$ cat src/rtl/song_pkg.sv
// Shared definitions for the song sequencer: entry field layout and FSM states.
// Latency: n/a (definitions only).
// Backpressure: n/a.
package song_pkg;

  localparam int ENTRY_W     = 16;
  localparam int IS_WAIT_BIT = 15;
  localparam int NOTE_MSB    = 14;
  localparam int NOTE_LSB    = 9;
  localparam int DUR_MSB     = 8;
  localparam int DUR_LSB     = 3;
  localparam int META_MSB    = 2;
  localparam int META_LSB    = 0;

  typedef enum logic [2:0] {
    ST_IDLE,
    ST_FETCH,
    ST_DECODE,
    ST_WAIT,
    ST_DONE
  } state_e;

endpackage

$ cat src/rtl/song_reader_voice_alloc.sv
// Voice allocator: picks the lowest free voice, otherwise steals round-robin.
// Latency: grant is combinational; the steal pointer updates on the next edge.
// Backpressure: none, a grant is always produced (stealing when all are busy).
module voice_alloc #(
  parameter int NUM_VOICES = 3
) (
  input  logic                  clk,
  input  logic                  reset,
  input  logic [NUM_VOICES-1:0] voice_busy,
  input  logic                  alloc,
  output logic [NUM_VOICES-1:0] grant
);

  localparam int PTR_W = (NUM_VOICES > 1) ? $clog2(NUM_VOICES) : 1;

  logic [PTR_W-1:0] rr_ptr_q, rr_ptr_d;
  logic             found;

  // Lowest-index free voice wins; with no free voice the steal pointer chooses.
  always_comb begin
    grant = '0;
    found = 1'b0;
    for (int i = 0; i < NUM_VOICES; i++) begin
      if (!voice_busy[i] && !found) begin
        grant[i] = 1'b1;
        found    = 1'b1;
      end
    end
    if (!found) begin
      grant[rr_ptr_q] = 1'b1;
    end
  end

  // The steal pointer only moves when a steal actually happens.
  always_comb begin
    rr_ptr_d = rr_ptr_q;
    if (alloc && !found) begin
      rr_ptr_d = (rr_ptr_q == PTR_W'(NUM_VOICES - 1)) ? '0 : rr_ptr_q + 1'b1;
    end
  end

  // Steal pointer register.
  always_ff @(posedge clk) begin
    if (reset) begin
      rr_ptr_q <= '0;
    end else begin
      rr_ptr_q <= rr_ptr_d;
    end
  end

endmodule

$ cat src/rtl/song_reader.sv
// Song sequencer: walks ROM entries, dispatches notes to voices, stalls on wait entries.
// Latency: 2 cycles per note or zero-wait entry; waits add N beats.
// Backpressure: play=0 pauses fetch/decode/wait; a busy voice set is stolen, never stalls.
module song_reader
  import song_pkg::*;
#(
  parameter int NUM_VOICES = 3,
  parameter int SONG_BITS  = 2,
  parameter int IDX_BITS   = 5,
  parameter int NOTE_W     = 6,
  parameter int DUR_W      = 6,
  parameter int META_W     = 3
) (
  input  logic                          clk,
  input  logic                          reset,
  input  logic                          play,
  input  logic [SONG_BITS-1:0]          song,
  input  logic                          beat,
  input  logic [NUM_VOICES-1:0]         voice_busy,
  output logic [SONG_BITS+IDX_BITS-1:0] rom_addr,
  input  logic [ENTRY_W-1:0]            rom_dout,
  output logic [NUM_VOICES-1:0]         note_load,
  output logic [NOTE_W-1:0]             note_out,
  output logic [DUR_W-1:0]              duration_out,
  output logic [META_W-1:0]             meta_out,
  output logic                          song_done
);

  state_e                state_q, state_d;
  logic [SONG_BITS-1:0]  song_reg_q, song_reg_d;
  logic [IDX_BITS-1:0]   idx_q, idx_d;
  logic [DUR_W-1:0]      wait_cnt_q, wait_cnt_d;
  logic [NUM_VOICES-1:0] note_load_q, note_load_d;
  logic [NOTE_W-1:0]     note_out_q, note_out_d;
  logic [DUR_W-1:0]      duration_out_q, duration_out_d;
  logic [META_W-1:0]     meta_out_q, meta_out_d;
  logic                  song_done_q, song_done_d;

  logic                  alloc;
  logic [NUM_VOICES-1:0] grant;
  logic                  restart;
  logic                  advance;
  logic                  song_chg;

  logic                  ent_wait;
  logic [NOTE_W-1:0]     ent_note;
  logic [DUR_W-1:0]      ent_dur;
  logic [META_W-1:0]     ent_meta;

  assign ent_wait = rom_dout[IS_WAIT_BIT];
  assign ent_note = rom_dout[NOTE_MSB:NOTE_LSB];
  assign ent_dur  = rom_dout[DUR_MSB:DUR_LSB];
  assign ent_meta = rom_dout[META_MSB:META_LSB];

  assign rom_addr     = {song_reg_q, idx_q};
  assign note_load    = note_load_q;
  assign note_out     = note_out_q;
  assign duration_out = duration_out_q;
  assign meta_out     = meta_out_q;
  assign song_done    = song_done_q;

  voice_alloc #(
    .NUM_VOICES(NUM_VOICES)
  ) u_voice_alloc (
    .clk       (clk),
    .reset     (reset),
    .voice_busy(voice_busy),
    .alloc     (alloc),
    .grant     (grant)
  );

  // Next-state logic; a song change overrides beat and dispatch in every active state.
  always_comb begin
    state_d        = state_q;
    song_reg_d     = song_reg_q;
    idx_d          = idx_q;
    wait_cnt_d     = wait_cnt_q;
    note_load_d    = '0;
    note_out_d     = note_out_q;
    duration_out_d = duration_out_q;
    meta_out_d     = meta_out_q;
    song_done_d    = 1'b0;
    alloc          = 1'b0;
    restart        = 1'b0;
    advance        = 1'b0;
    song_chg       = (song != song_reg_q);

    case (state_q)
      ST_IDLE: begin
        if (play) begin
          song_reg_d = song;
          idx_d      = '0;
          state_d    = ST_FETCH;
        end
      end
      ST_FETCH: begin
        if (song_chg)  restart = 1'b1;
        else if (play) state_d = ST_DECODE;
      end
      ST_DECODE: begin
        if (song_chg) begin
          restart = 1'b1;
        end else if (play) begin
          if (!ent_wait) begin
            alloc          = 1'b1;
            note_load_d    = grant;
            note_out_d     = ent_note;
            duration_out_d = ent_dur;
            meta_out_d     = ent_meta;
            advance        = 1'b1;
          end else if (ent_dur == '0) begin
            advance = 1'b1;
          end else begin
            wait_cnt_d = ent_dur;
            state_d    = ST_WAIT;
          end
        end
      end
      ST_WAIT: begin
        if (song_chg) begin
          restart = 1'b1;
        end else if (beat && play) begin
          wait_cnt_d = wait_cnt_q - 1'b1;
          if (wait_cnt_q == DUR_W'(1)) advance = 1'b1;
        end
      end
      ST_DONE: begin
        if (song_chg)   restart = 1'b1;
        else if (!play) state_d = ST_IDLE;
      end
      default: state_d = ST_IDLE;
    endcase

    if (restart) begin
      song_reg_d = song;
      idx_d      = '0;
      state_d    = ST_FETCH;
    end

    // The last entry of a song ends in DONE rather than wrapping to entry 0.
    if (advance) begin
      if (idx_q == '1) begin
        state_d     = ST_DONE;
        song_done_d = 1'b1;
      end else begin
        idx_d   = idx_q + 1'b1;
        state_d = ST_FETCH;
      end
    end
  end

  // State and output registers.
  always_ff @(posedge clk) begin
    if (reset) begin
      state_q        <= ST_IDLE;
      song_reg_q     <= '0;
      idx_q          <= '0;
      wait_cnt_q     <= '0;
      note_load_q    <= '0;
      note_out_q     <= '0;
      duration_out_q <= '0;
      meta_out_q     <= '0;
      song_done_q    <= 1'b0;
    end else begin
      state_q        <= state_d;
      song_reg_q     <= song_reg_d;
      idx_q          <= idx_d;
      wait_cnt_q     <= wait_cnt_d;
      note_load_q    <= note_load_d;
      note_out_q     <= note_out_d;
      duration_out_q <= duration_out_d;
      meta_out_q     <= meta_out_d;
      song_done_q    <= song_done_d;
    end
  end

endmodule

$ cat config.mk
export PLATFORM = ihp-sg13g2
export DESIGN_NAME = song_reader
export DESIGN_NICKNAME = d
export VERILOG_FILES = /design/src/rtl/song_pkg.sv /design/src/rtl/song_reader_voice_alloc.sv /design/src/rtl/song_reader.sv
export SDC_FILE = /design/constraint.sdc
export NUM_CORES = 1
export LEC_CHECK = 0
export ABC_AREA = 1
export BUFFER_PORTS_ARGS = -buffer_cell sg13g2_buf_2
export CORE_MARGIN = 24
export CORE_UTILIZATION = 45
export CTS_CLUSTER_SIZE = 4
export DETAILED_ROUTE_END_ITERATION = 8
export PLACE_DENSITY = 0.69
export SETUP_SLACK_MARGIN = 0.3
export SYNTH_ARGS = -nofsm -noshare
export SYNTH_HDL_FRONTEND = slang
export SYNTH_HIERARCHICAL = 1
export SYNTH_SLANG_ARGS = --single-unit
$ cat constraint.sdc
create_clock -name clk -period 1.3 [get_ports clk]
set_input_delay 0.26 -clock clk [delete_from_list [all_inputs] [get_ports clk]]
set_output_delay 0.26 -clock clk [all_outputs]
set_load 0.02 [all_outputs]
==> impl_metrics.toml, run 1 <==
[status]
run_status = "finished, final reports clean"

[routing]
drc = 0
drtIter0Drc = 168
vias = 2103
via_per_inst = 5.14
detail-route-antenna-nets = 0
wl_per_cell_um = 20.1
drt-total-wl_um = 8240
firstDrtPassIters = 4

[floorplan]
dieArea_um2 = 19300
initial_core_util = 0.471
dieHeight_um = 139
io_pins = 51
num_rows = 23
core_um2 = 7890
dieWidth_um = 139
taps = 0

[cts]
ctsHoldBuffers = 0
insertion_delay_ps = 230
clk_transition_reported_paths_ps = 40
htreeDepth = 3
clock_path_buffers = 2
cts_tree = "built"
numCtsBuffers = 9
numClockSinks = 37
cts_root_buffer = "buf_4"

[global_route]
grt_pass1_vias = 2065
use_metal4 = 0
grtUsagemetal2 = 0.148
overflow = 0
grt.busiest_layer = "Metal2"
metal3_usage = 0.0901
grt_max_degree = 9
grt.total_usage = 0.0579
grt_pass1_wl_um = 12600
antenna_found_initial = 0

[synth]
synth.avg_cell_area_um2 = 14.5
syn_inst = 257
netlist.area_leader.share = 0.488
synth_largest_area_cell = "dfrbpq_1"
synthTopCellsByArea = "dfrbpq_1, o21ai_1, a21oi_1, nand2_1, inv_1"
yosysSeqAreaShare = 0.488
ys_warn_count = 4
yosysUniqueCellTypes = 28
ys_top_cells_by_count = "dfrbpq_1, inv_1, nand2_1, o21ai_1, a21oi_1"
ys.flop_type = "dfrbpq_1"
syn_area_um2 = 3710
synth_seq_cells = 37

[placement]
place_congestion = 0.549
post_dp_cell_area_um2 = 4510
io_buffers = 50
dp_hpwl_um = 5640

[job]
maxCapViolations = 0

[pwr]
p_seq_frac = 0.509
switching_share = 0.273
power.leakage_nw = 194
ir_worst_vdd_mv = 14.1
intPower_mw = 2.49
pwr-share-comb = 0.323
power_density_nw_per_um2 = 644
power.switching_uw = 936
pwr-share-clk = 0.168

[timing]
report.final.setup_viol = 0
min_period_over_period = 0.941
fmax_ghz = 0.818
maxSlewViolCount = 0
drv_fanout = 0
hold_viol = 0
fin_skew_ps = 10.3
setup_tns_ps = 0
slew_headroom = 0.923
grt_setup_unrepaired = "true"
finalCriticalPeriod_ps = 1220
worstMarginPinSlew_ps = 194

[worst_setup_path]
cp_max_fo = 5
start_kind = "register"
crit_required_ps = 1410
endpoint_kind = "register"
cp.arrival_ps = 1330
critPathKind = "register to register"

[cells_and_area]
drive_above_1_share = 0.318
diodes = 0
syn_to_final_growth_pct = 43.0
nFillCells = 402
design_area_um2 = 5310
nets = 429

[worst_hold_path]
min_path_type = "primary input to register"
## worst max-delay path, cell delays in order (launching register included)
cell      delay (ps)
dfrbpq_2         220
buf_4            100
nor3_2           110
o21ai_1          130
buf_2            120
a22oi_1          120
buf_2            120
nand2_2           70
nand2_2           40
nor2b_2           90
## placed cells by master, fill, tap and decap left out, types with 3 or more instances in the layout
| cell type | instances |
|---|---|
| buf_4 | 10 |
| dfrbpq_1 | 32 |
| nor2b_1 | 4 |
| and3_1 | 3 |
| nor2_2 | 9 |
| nand2_2 | 20 |
| o21ai_1 | 32 |
| buf_1 | 45 |
| buf_2 | 53 |
| nor2b_2 | 8 |
| a21oi_1 | 29 |
| nor3_2 | 4 |
| inv_2 | 3 |
| tiehi | 37 |
| dfrbpq_2 | 5 |
| inv_1 | 36 |
| buf_8 | 12 |
| nand2_1 | 24 |
| nor2_1 | 9 |
| nand3_1 | 9 |
| nand2b_1 | 7 |
## metal layers
metal | wire length (µm) | share of wire | up-vias
Metal5 | 0 | 0 | -
Metal4 | 249 | 0.030 | 0
Metal3 | 3550 | 0.43 | 56
Metal2 | 4440 | 0.54 | 921
Metal1 | - | - | 1126
## cell type report
type                       count  area (µm²)  area share
tie                           37         269      0.0506
multi-input combinational    171        1660       0.313
sequential                    37        1820       0.343
timing repair buffer         108        1120       0.211
clock inverter                 3        16.3     0.00307
clock buffer                  13         160      0.0301
inverter                      40         259      0.0489
## cell families (layout without fill, tap and decap cells)
group | count (synthesis) | count (layout) | share of synthesized area
xor+xnor | 4 | 4 | 0.0156
other cells | 2 | 37 | 0.00391
flops | 37 | 37 | 0.488
simple gates | 101 | 101 | 0.243
compound gates | 66 | 66 | 0.165
buf+inv | 47 | 164 | 0.0840
## final timing paths
path | start | endpoint | slack [ps] | cells after the start
setup / recovery | state_q[0] | state_q[0] | 80 | 9
setup reg to reg | state_q[0] | state_q[0] | 80 | 9
hold reg to reg | duration_out[2] | duration_out[2] | 290 | 2
hold / removal | reset | idx_q[2] | 210 | 2
## per-stage QoR
stage | util | instances | hold WS, ps | setup slack (ps) | power [mW]
4_1_cts | 0.642 | 395 | 197 | 215 | 3.20
3_3_place_gp | 0.572 | 354 | 275 | 43.9 | 2.43
3_5_place_dp | 0.572 | 354 | 277 | 7.79 | 2.43
5_1_grt | 0.673 | 409 | 195 | 22.6 | 3.59
6_report | 0.673 | 409 | 208 | 76.9 | 3.42
2_1_floorplan | - | 292 | 281 | 218 | 2.25
## state kept, by name (all words and copies together) (netlist names), 2 cells and up
name / count
duration_out: 6
note_out: 6
wait_cnt_q: 6
idx_q: 5
meta_out: 3
note_load: 3
state_q: 3
song_reg_q: 2
u_voice_alloc/rr_ptr_q: 2
## power groups by stage
stage	Combinational (mW)	Sequential, mW	Clock, mW
after floorplan	0.490	1.76	0
after global placement	0.681	1.75	0
after detailed placement	0.680	1.75	0
after CTS	0.861	1.74	0.597
after global routing	1.19	1.75	0.654
final	1.10	1.74	0.575
## repair_timing
action | CTS | global route
pin swaps | 22 | 23
gates resized for setup | 34 | 18
setup endpoints to repair | 37 | 37
setup buffers | 25 | 14
Note: power is estimated with default switching activity, not from simulation.
==> run 2: changes to the inputs <==
- CORE_ASPECT_RATIO: unset -> 0.7
==> run 2 against run 1 <==
Compared with the run above: utilization increased by 0.25 points; register-to-register slack improved by 40 ps; maximum frequency increased by 3.7%; hold slack worse by 6.9 ps; sequential share of layout area is 0.30 points higher; clock skew is essentially flat; sequential power is essentially flat; global-route usage grew 0.14 points; via count decreased by 2.3%; largest power group unchanged; highest routed layer is now Metal5.
==> impl_metrics.toml, run 2 (same netlist as run 1, synthesis figures left out) <==
[status]
run_status = "finished, final reports clean"

[floorplan]
num_rows = 19
initial_core_util = 0.477
io_pins = 51
dieWidth_um = 157
core_um2 = 7790
dieArea_um2 = 19400
taps = 0
dieHeight_um = 124

[timing]
grt_setup_unrepaired = "true"
finalCriticalPeriod_ps = 1180
fmax_ghz = 0.848
worstMarginPinSlew_ps = 198
slew_headroom = 0.921
report.final.setup_viol = 0
setup_tns_ps = 0
maxSlewViolCount = 0
min_period_over_period = 0.907
drv_fanout = 0
hold_viol = 0
fin_skew_ps = 9.82

[cts]
numCtsBuffers = 9
cts_root_buffer = "buf_4"
clk_transition_reported_paths_ps = 50
clock_path_buffers = 2
cts_tree = "built"
insertion_delay_ps = 230
numClockSinks = 37
htreeDepth = 3

[global_route]
grt_max_degree = 9
grt.total_usage = 0.0593
antenna_found_initial = 0
overflow = 0
grt_pass1_wl_um = 12800
grt_pass1_vias = 2041

[routing]
detail-route-antenna-nets = 0
firstDrtPassIters = 4
drt-total-wl_um = 8570
drc = 0
via_per_inst = 5.01
wl_per_cell_um = 20.9
drtIter0Drc = 133
vias = 2054

[worst_hold_path]
min_path_type = "primary input to register"
worstHoldStart = "reset"
worstHoldEndpoint = "idx_q[4]"
min_path_cells = 2

[cells_and_area]
syn_to_final_growth_pct = 41.8
final_common_cell = "buf_2"
mostFrequentLayoutCells = "buf_2, buf_1, tiehi"
nets = 430
postLayoutCoreUtil = 0.676
drive_above_1_share = 0.310
fin_cells = 410
diodes = 0

[worst_setup_path]
cp.arrival_ps = 1290
endpoint_kind = "register"
r2r_slack_ps = 120
r2r_start = "state_q[2]"
critPathKind = "register to register"
rr_worst_depth = 9
reg2reg_to = "state_q[0]"
cp_max_fo = 2
crit_required_ps = 1410
start_kind = "register"

[placement]
place_congestion = 0.489
dp_hpwl_um = 5970
placed_cells = 350
io_buffers = 50

[pwr]
power.leakage_nw = 185
ir_worst_vdd_mv = 15.5
power_density_nw_per_um2 = 636

[job]
maxCapViolations = 0
-- run 2: cell types whose count changed in the layout (fill, tap and decap cells not counted) --
cell     before  now
nand2_1      24   23
inv_1        36   35
nor2b_1       4    5
buf_1        45   49
inv_4         2    3
nor2_1        9   10
buf_2        53   57
nand2_2      20   21
buf_16        1    3
nor2_2        9    8
buf_8        12    4
nor2b_2       8    7
buf_4        10    9
-- run 2: layer usage --
| layer | vias up | GRT usage | routed length [µm] |
|---|---|---|---|
| Metal1 | 1125 | - | - |
| Metal3 | 50 | 0.102 | 3850 |
| Metal5 | - | 0 | 3 |
| Metal4 | 2 | 0.00161 | 357 |
| Metal2 | 877 | 0.137 | 4360 |
-- run 2: cell type report --
type	instances	area, µm²
Sequential cell	37	1820
Multi-Input combinational cell	171	1660
Tie cell	37	269
Fill cell	417	2530
Timing Repair Buffer	109	1070
Inverter	40	265
Clock inverter	3	16.3
Clock buffer	13	160
-- run 2: worst max path at each step --
stage / slack [ps] / endpoint / startpoint / depth (start not counted)
floorplan: 220 / state_q[2] / song[0] / 9
CTS: 200 / state_q[0] / song_reg_q[1] / 9
detailed placement: 40 / note_out[5] / song[0] / 10
global route: 30 / state_q[0] / song_reg_q[1] / 11
global placement: 40 / u_voice_alloc/rr_ptr_q[0] / song[0] / 11
finish: 120 / state_q[0] / state_q[2] / 9
-- run 2: timing repair --
| item | in CTS | in global routing |
|---|---|---|
| setup buffers | 27 | 17 |
| hold buffers | 0 | 0 |
| setup endpoints to repair | 36 | 37 |
| resized for setup | 32 | 16 |
| pin swaps | 18 | 22 |
-- run 2: worst max-delay path, stage by stage, from the launching register on --
cell and delay [ps]:
dfrbpq_2 210, buf_1 90, nor2_1 110, o21ai_1 100, buf_1 100, a22oi_1 130, buf_1 130, nand2_2 70
nand2_1 40, nor2b_1 80
-- run 2: metrics by stage --
step | instance area (µm²) | hold slack [ps] | worst slack (ps) | total power, mW
after floorplan | 3990 | 281 | 218 | 2.25
after global placement | 4490 | 275 | 39.2 | 2.43
after detailed placement | 4490 | 280 | 38.7 | 2.45
after CTS | 5040 | 187 | 197 | 3.20
after global routing | 5270 | 173 | 25.8 | 3.52
final | 5270 | 201 | 120 | 3.35
-- run 2: power breakdown --
part	switching, mW	internal, mW	total, mW
registers	0.0634	1.68	1.74
logic	0.562	0.452	1.01
clock network	0.298	0.295	0.593
==> run 3: changes to the inputs <==
- CORE_UTILIZATION: 45 -> 27
- PLACE_DENSITY: 0.69 -> unset
==> run 3 against run 2 <==
Compared with the run above: hold slack better by 65 ps; final cell count is 3.9% lower; combinational power is 9% lower; first-iteration DRC count down 38%; total power up 4.9%; clock skew down 4.8 ps; cell area is 1.1% lower; sequential share of layout area grew 0.39 points; sequential power barely moved; die area rose by 42%; clock power is 42% higher.
==> impl_metrics.toml, run 3 (same netlist as run 1, synthesis figures left out) <==
[cts]
insertion_delay_ps = 170
htreeDepth = 3
numClockSinks = 37
numCtsBuffers = 9
clock_path_buffers = 2
cts_root_buffer = "buf_8"
ctsHoldBuffers = 0
clk_transition_reported_paths_ps = 30
cts_tree = "built"

[cells_and_area]
final_common_cell = "buf_2"
fin_cells = 394
diodes = 0
drive_above_1_share = 0.307
mostFrequentLayoutCells = "buf_2, tiehi, inv_1"
syn_to_final_growth_pct = 40.2
nets = 418

[routing]
firstDrtPassIters = 4
vias = 1907
wl_metal3_um = 3820
via_per_inst = 4.84
wl_metal4_um = 46
detail-route-antenna-nets = 0
drtIter0Drc = 83
drt-total-wl_um = 8000
drc = 0
wl_per_cell_um = 20.3
metal2_length_um = 4130

[floorplan]
num_rows = 25
dieWidth_um = 188
initial_core_util = 0.280
taps = 0
dieArea_um2 = 27500
dieHeight_um = 146
core_um2 = 13200
io_pins = 51

[pwr]
power.leakage_nw = 531
power_density_nw_per_um2 = 675
ir_worst_vdd_mv = 9.91
finalPower_mw = 3.51

[worst_setup_path]
cp_max_fo = 6
worstPathCellList = "inv_2 > nand2_2 > nor2b_2 > nand2b_1 > inv_2 > nor3_1 > nand2_2 > buf_2 > o21ai_1 > a21oi_1"
endpoint_kind = "register"
critPathKind = "register to register"
r2r_start = "state_q[0]"
startpoint = "state_q[0]"
rr_worst_depth = 10
start_kind = "register"
crit_required_ps = 1350
cp.arrival_ps = 1180
max_stage_delay_ps = 220
slowest_stage = "dfrbpq_2"

[global_route]
antenna_found_initial = 0
grt_pass1_vias = 2045
overflow = 0
grt_max_degree = 9
grt_pass1_wl_um = 12400
grt.total_usage = 0.0398

[timing]
finalCriticalPeriod_ps = 1130
worstMarginPinSlew_ps = 216
fmax_ghz = 0.888
grt_setup_unrepaired = "true"
min_period_over_period = 0.866
setup_tns_ps = 0
maxSlewViolCount = 0
fin_skew_ps = 5.04
slew_headroom = 0.914
drv_fanout = 0
report.final.setup_viol = 0
hold_viol = 0

[status]
run_status = "finished, final reports clean"

[placement]
place_congestion = 0.544
placed_cells = 352
io_buffers = 50
dp_hpwl_um = 6190

[worst_hold_path]
worstHoldStart = "song[1]"
min_path_type = "primary input to register"
min_path_cells = 3

[job]
maxCapViolations = 0
==> run 3: cell types whose count changed in the layout (fill, tap and decap cells not counted), moves of 3 or more <==
cell     previous run  this run
nand2_2            21        17
nor3_1              1         4
buf_1              49        32
buf_8               4        14
nor3_2              4         1
buf_4               9         0
nand2_1            23        27
==> run 3: area by class of cell <==
type / instances / area [µm²]
tie cells: 37 / 269
clock buffers: 9 / 212
repair buffers: 97 / 1000
clock inverters: 3 / 16.3
multi-input cells: 171 / 1630
inverters: 40 / 256
flip-flops and latches: 37 / 1820
fillers: 848 / 8040
==> run 3: report_power, final <==
group | switching (mW) | total (mW) | internal [mW]
clock | 0.327 | 0.842 | 0.515
combinational | 0.487 | 0.922 | 0.435
sequential | 0.0642 | 1.75 | 1.69
total | 0.878 | 3.51 | 2.64
==> run 3: worst max-delay path: cells and delay by family, from the launching register on <==
kind                   cells  cell delay (ps)
AOI/OAI and AO/OA          2              180
DFF                        1              220
buffers and inverters      3              200
and+or+nand+nor            5              390
==> run 3: worst paths after layout <==
check	to	slack, ps
worst max-delay path	wait_cnt_q[2]	170
worst min-delay path	song_reg_q[1]	270
worst max register to register	wait_cnt_q[2]	170
worst min register to register	duration_out[1]	280
==> run 3: per-layer routing <==
metal   vias to the layer above  share of wire  track usage
Metal1                     1094              -            -
Metal4                        0         0.0058            0
Metal3                        9           0.48       0.0722
Metal5                        -              0            0
Metal2                      804           0.52       0.0887
==> run 3: through the flow <==
| step | utilization | setup slack (ps) | area (µm²) | hold slack, ps |
|---|---|---|---|---|
| 2_1_floorplan | - | 218 | 3990 | 281 |
| 4_1_cts | 0.370 | 205 | 4900 | 261 |
| 5_1_grt | 0.393 | 81.6 | 5210 | 272 |
| 3_5_place_dp | 0.340 | -36.7 | 4500 | 277 |
| 3_3_place_gp | 0.340 | -11.7 | 4500 | 275 |
| 6_report | 0.393 | 174 | 5210 | 265 |
==> run 3: timing repair <==
| item | CTS | global route |
|---|---|---|
| setup endpoints to repair | 37 | 37 |
| gates resized for setup | 21 | 24 |
| pin swaps | 10 | 16 |
| setup buffers | 14 | 16 |
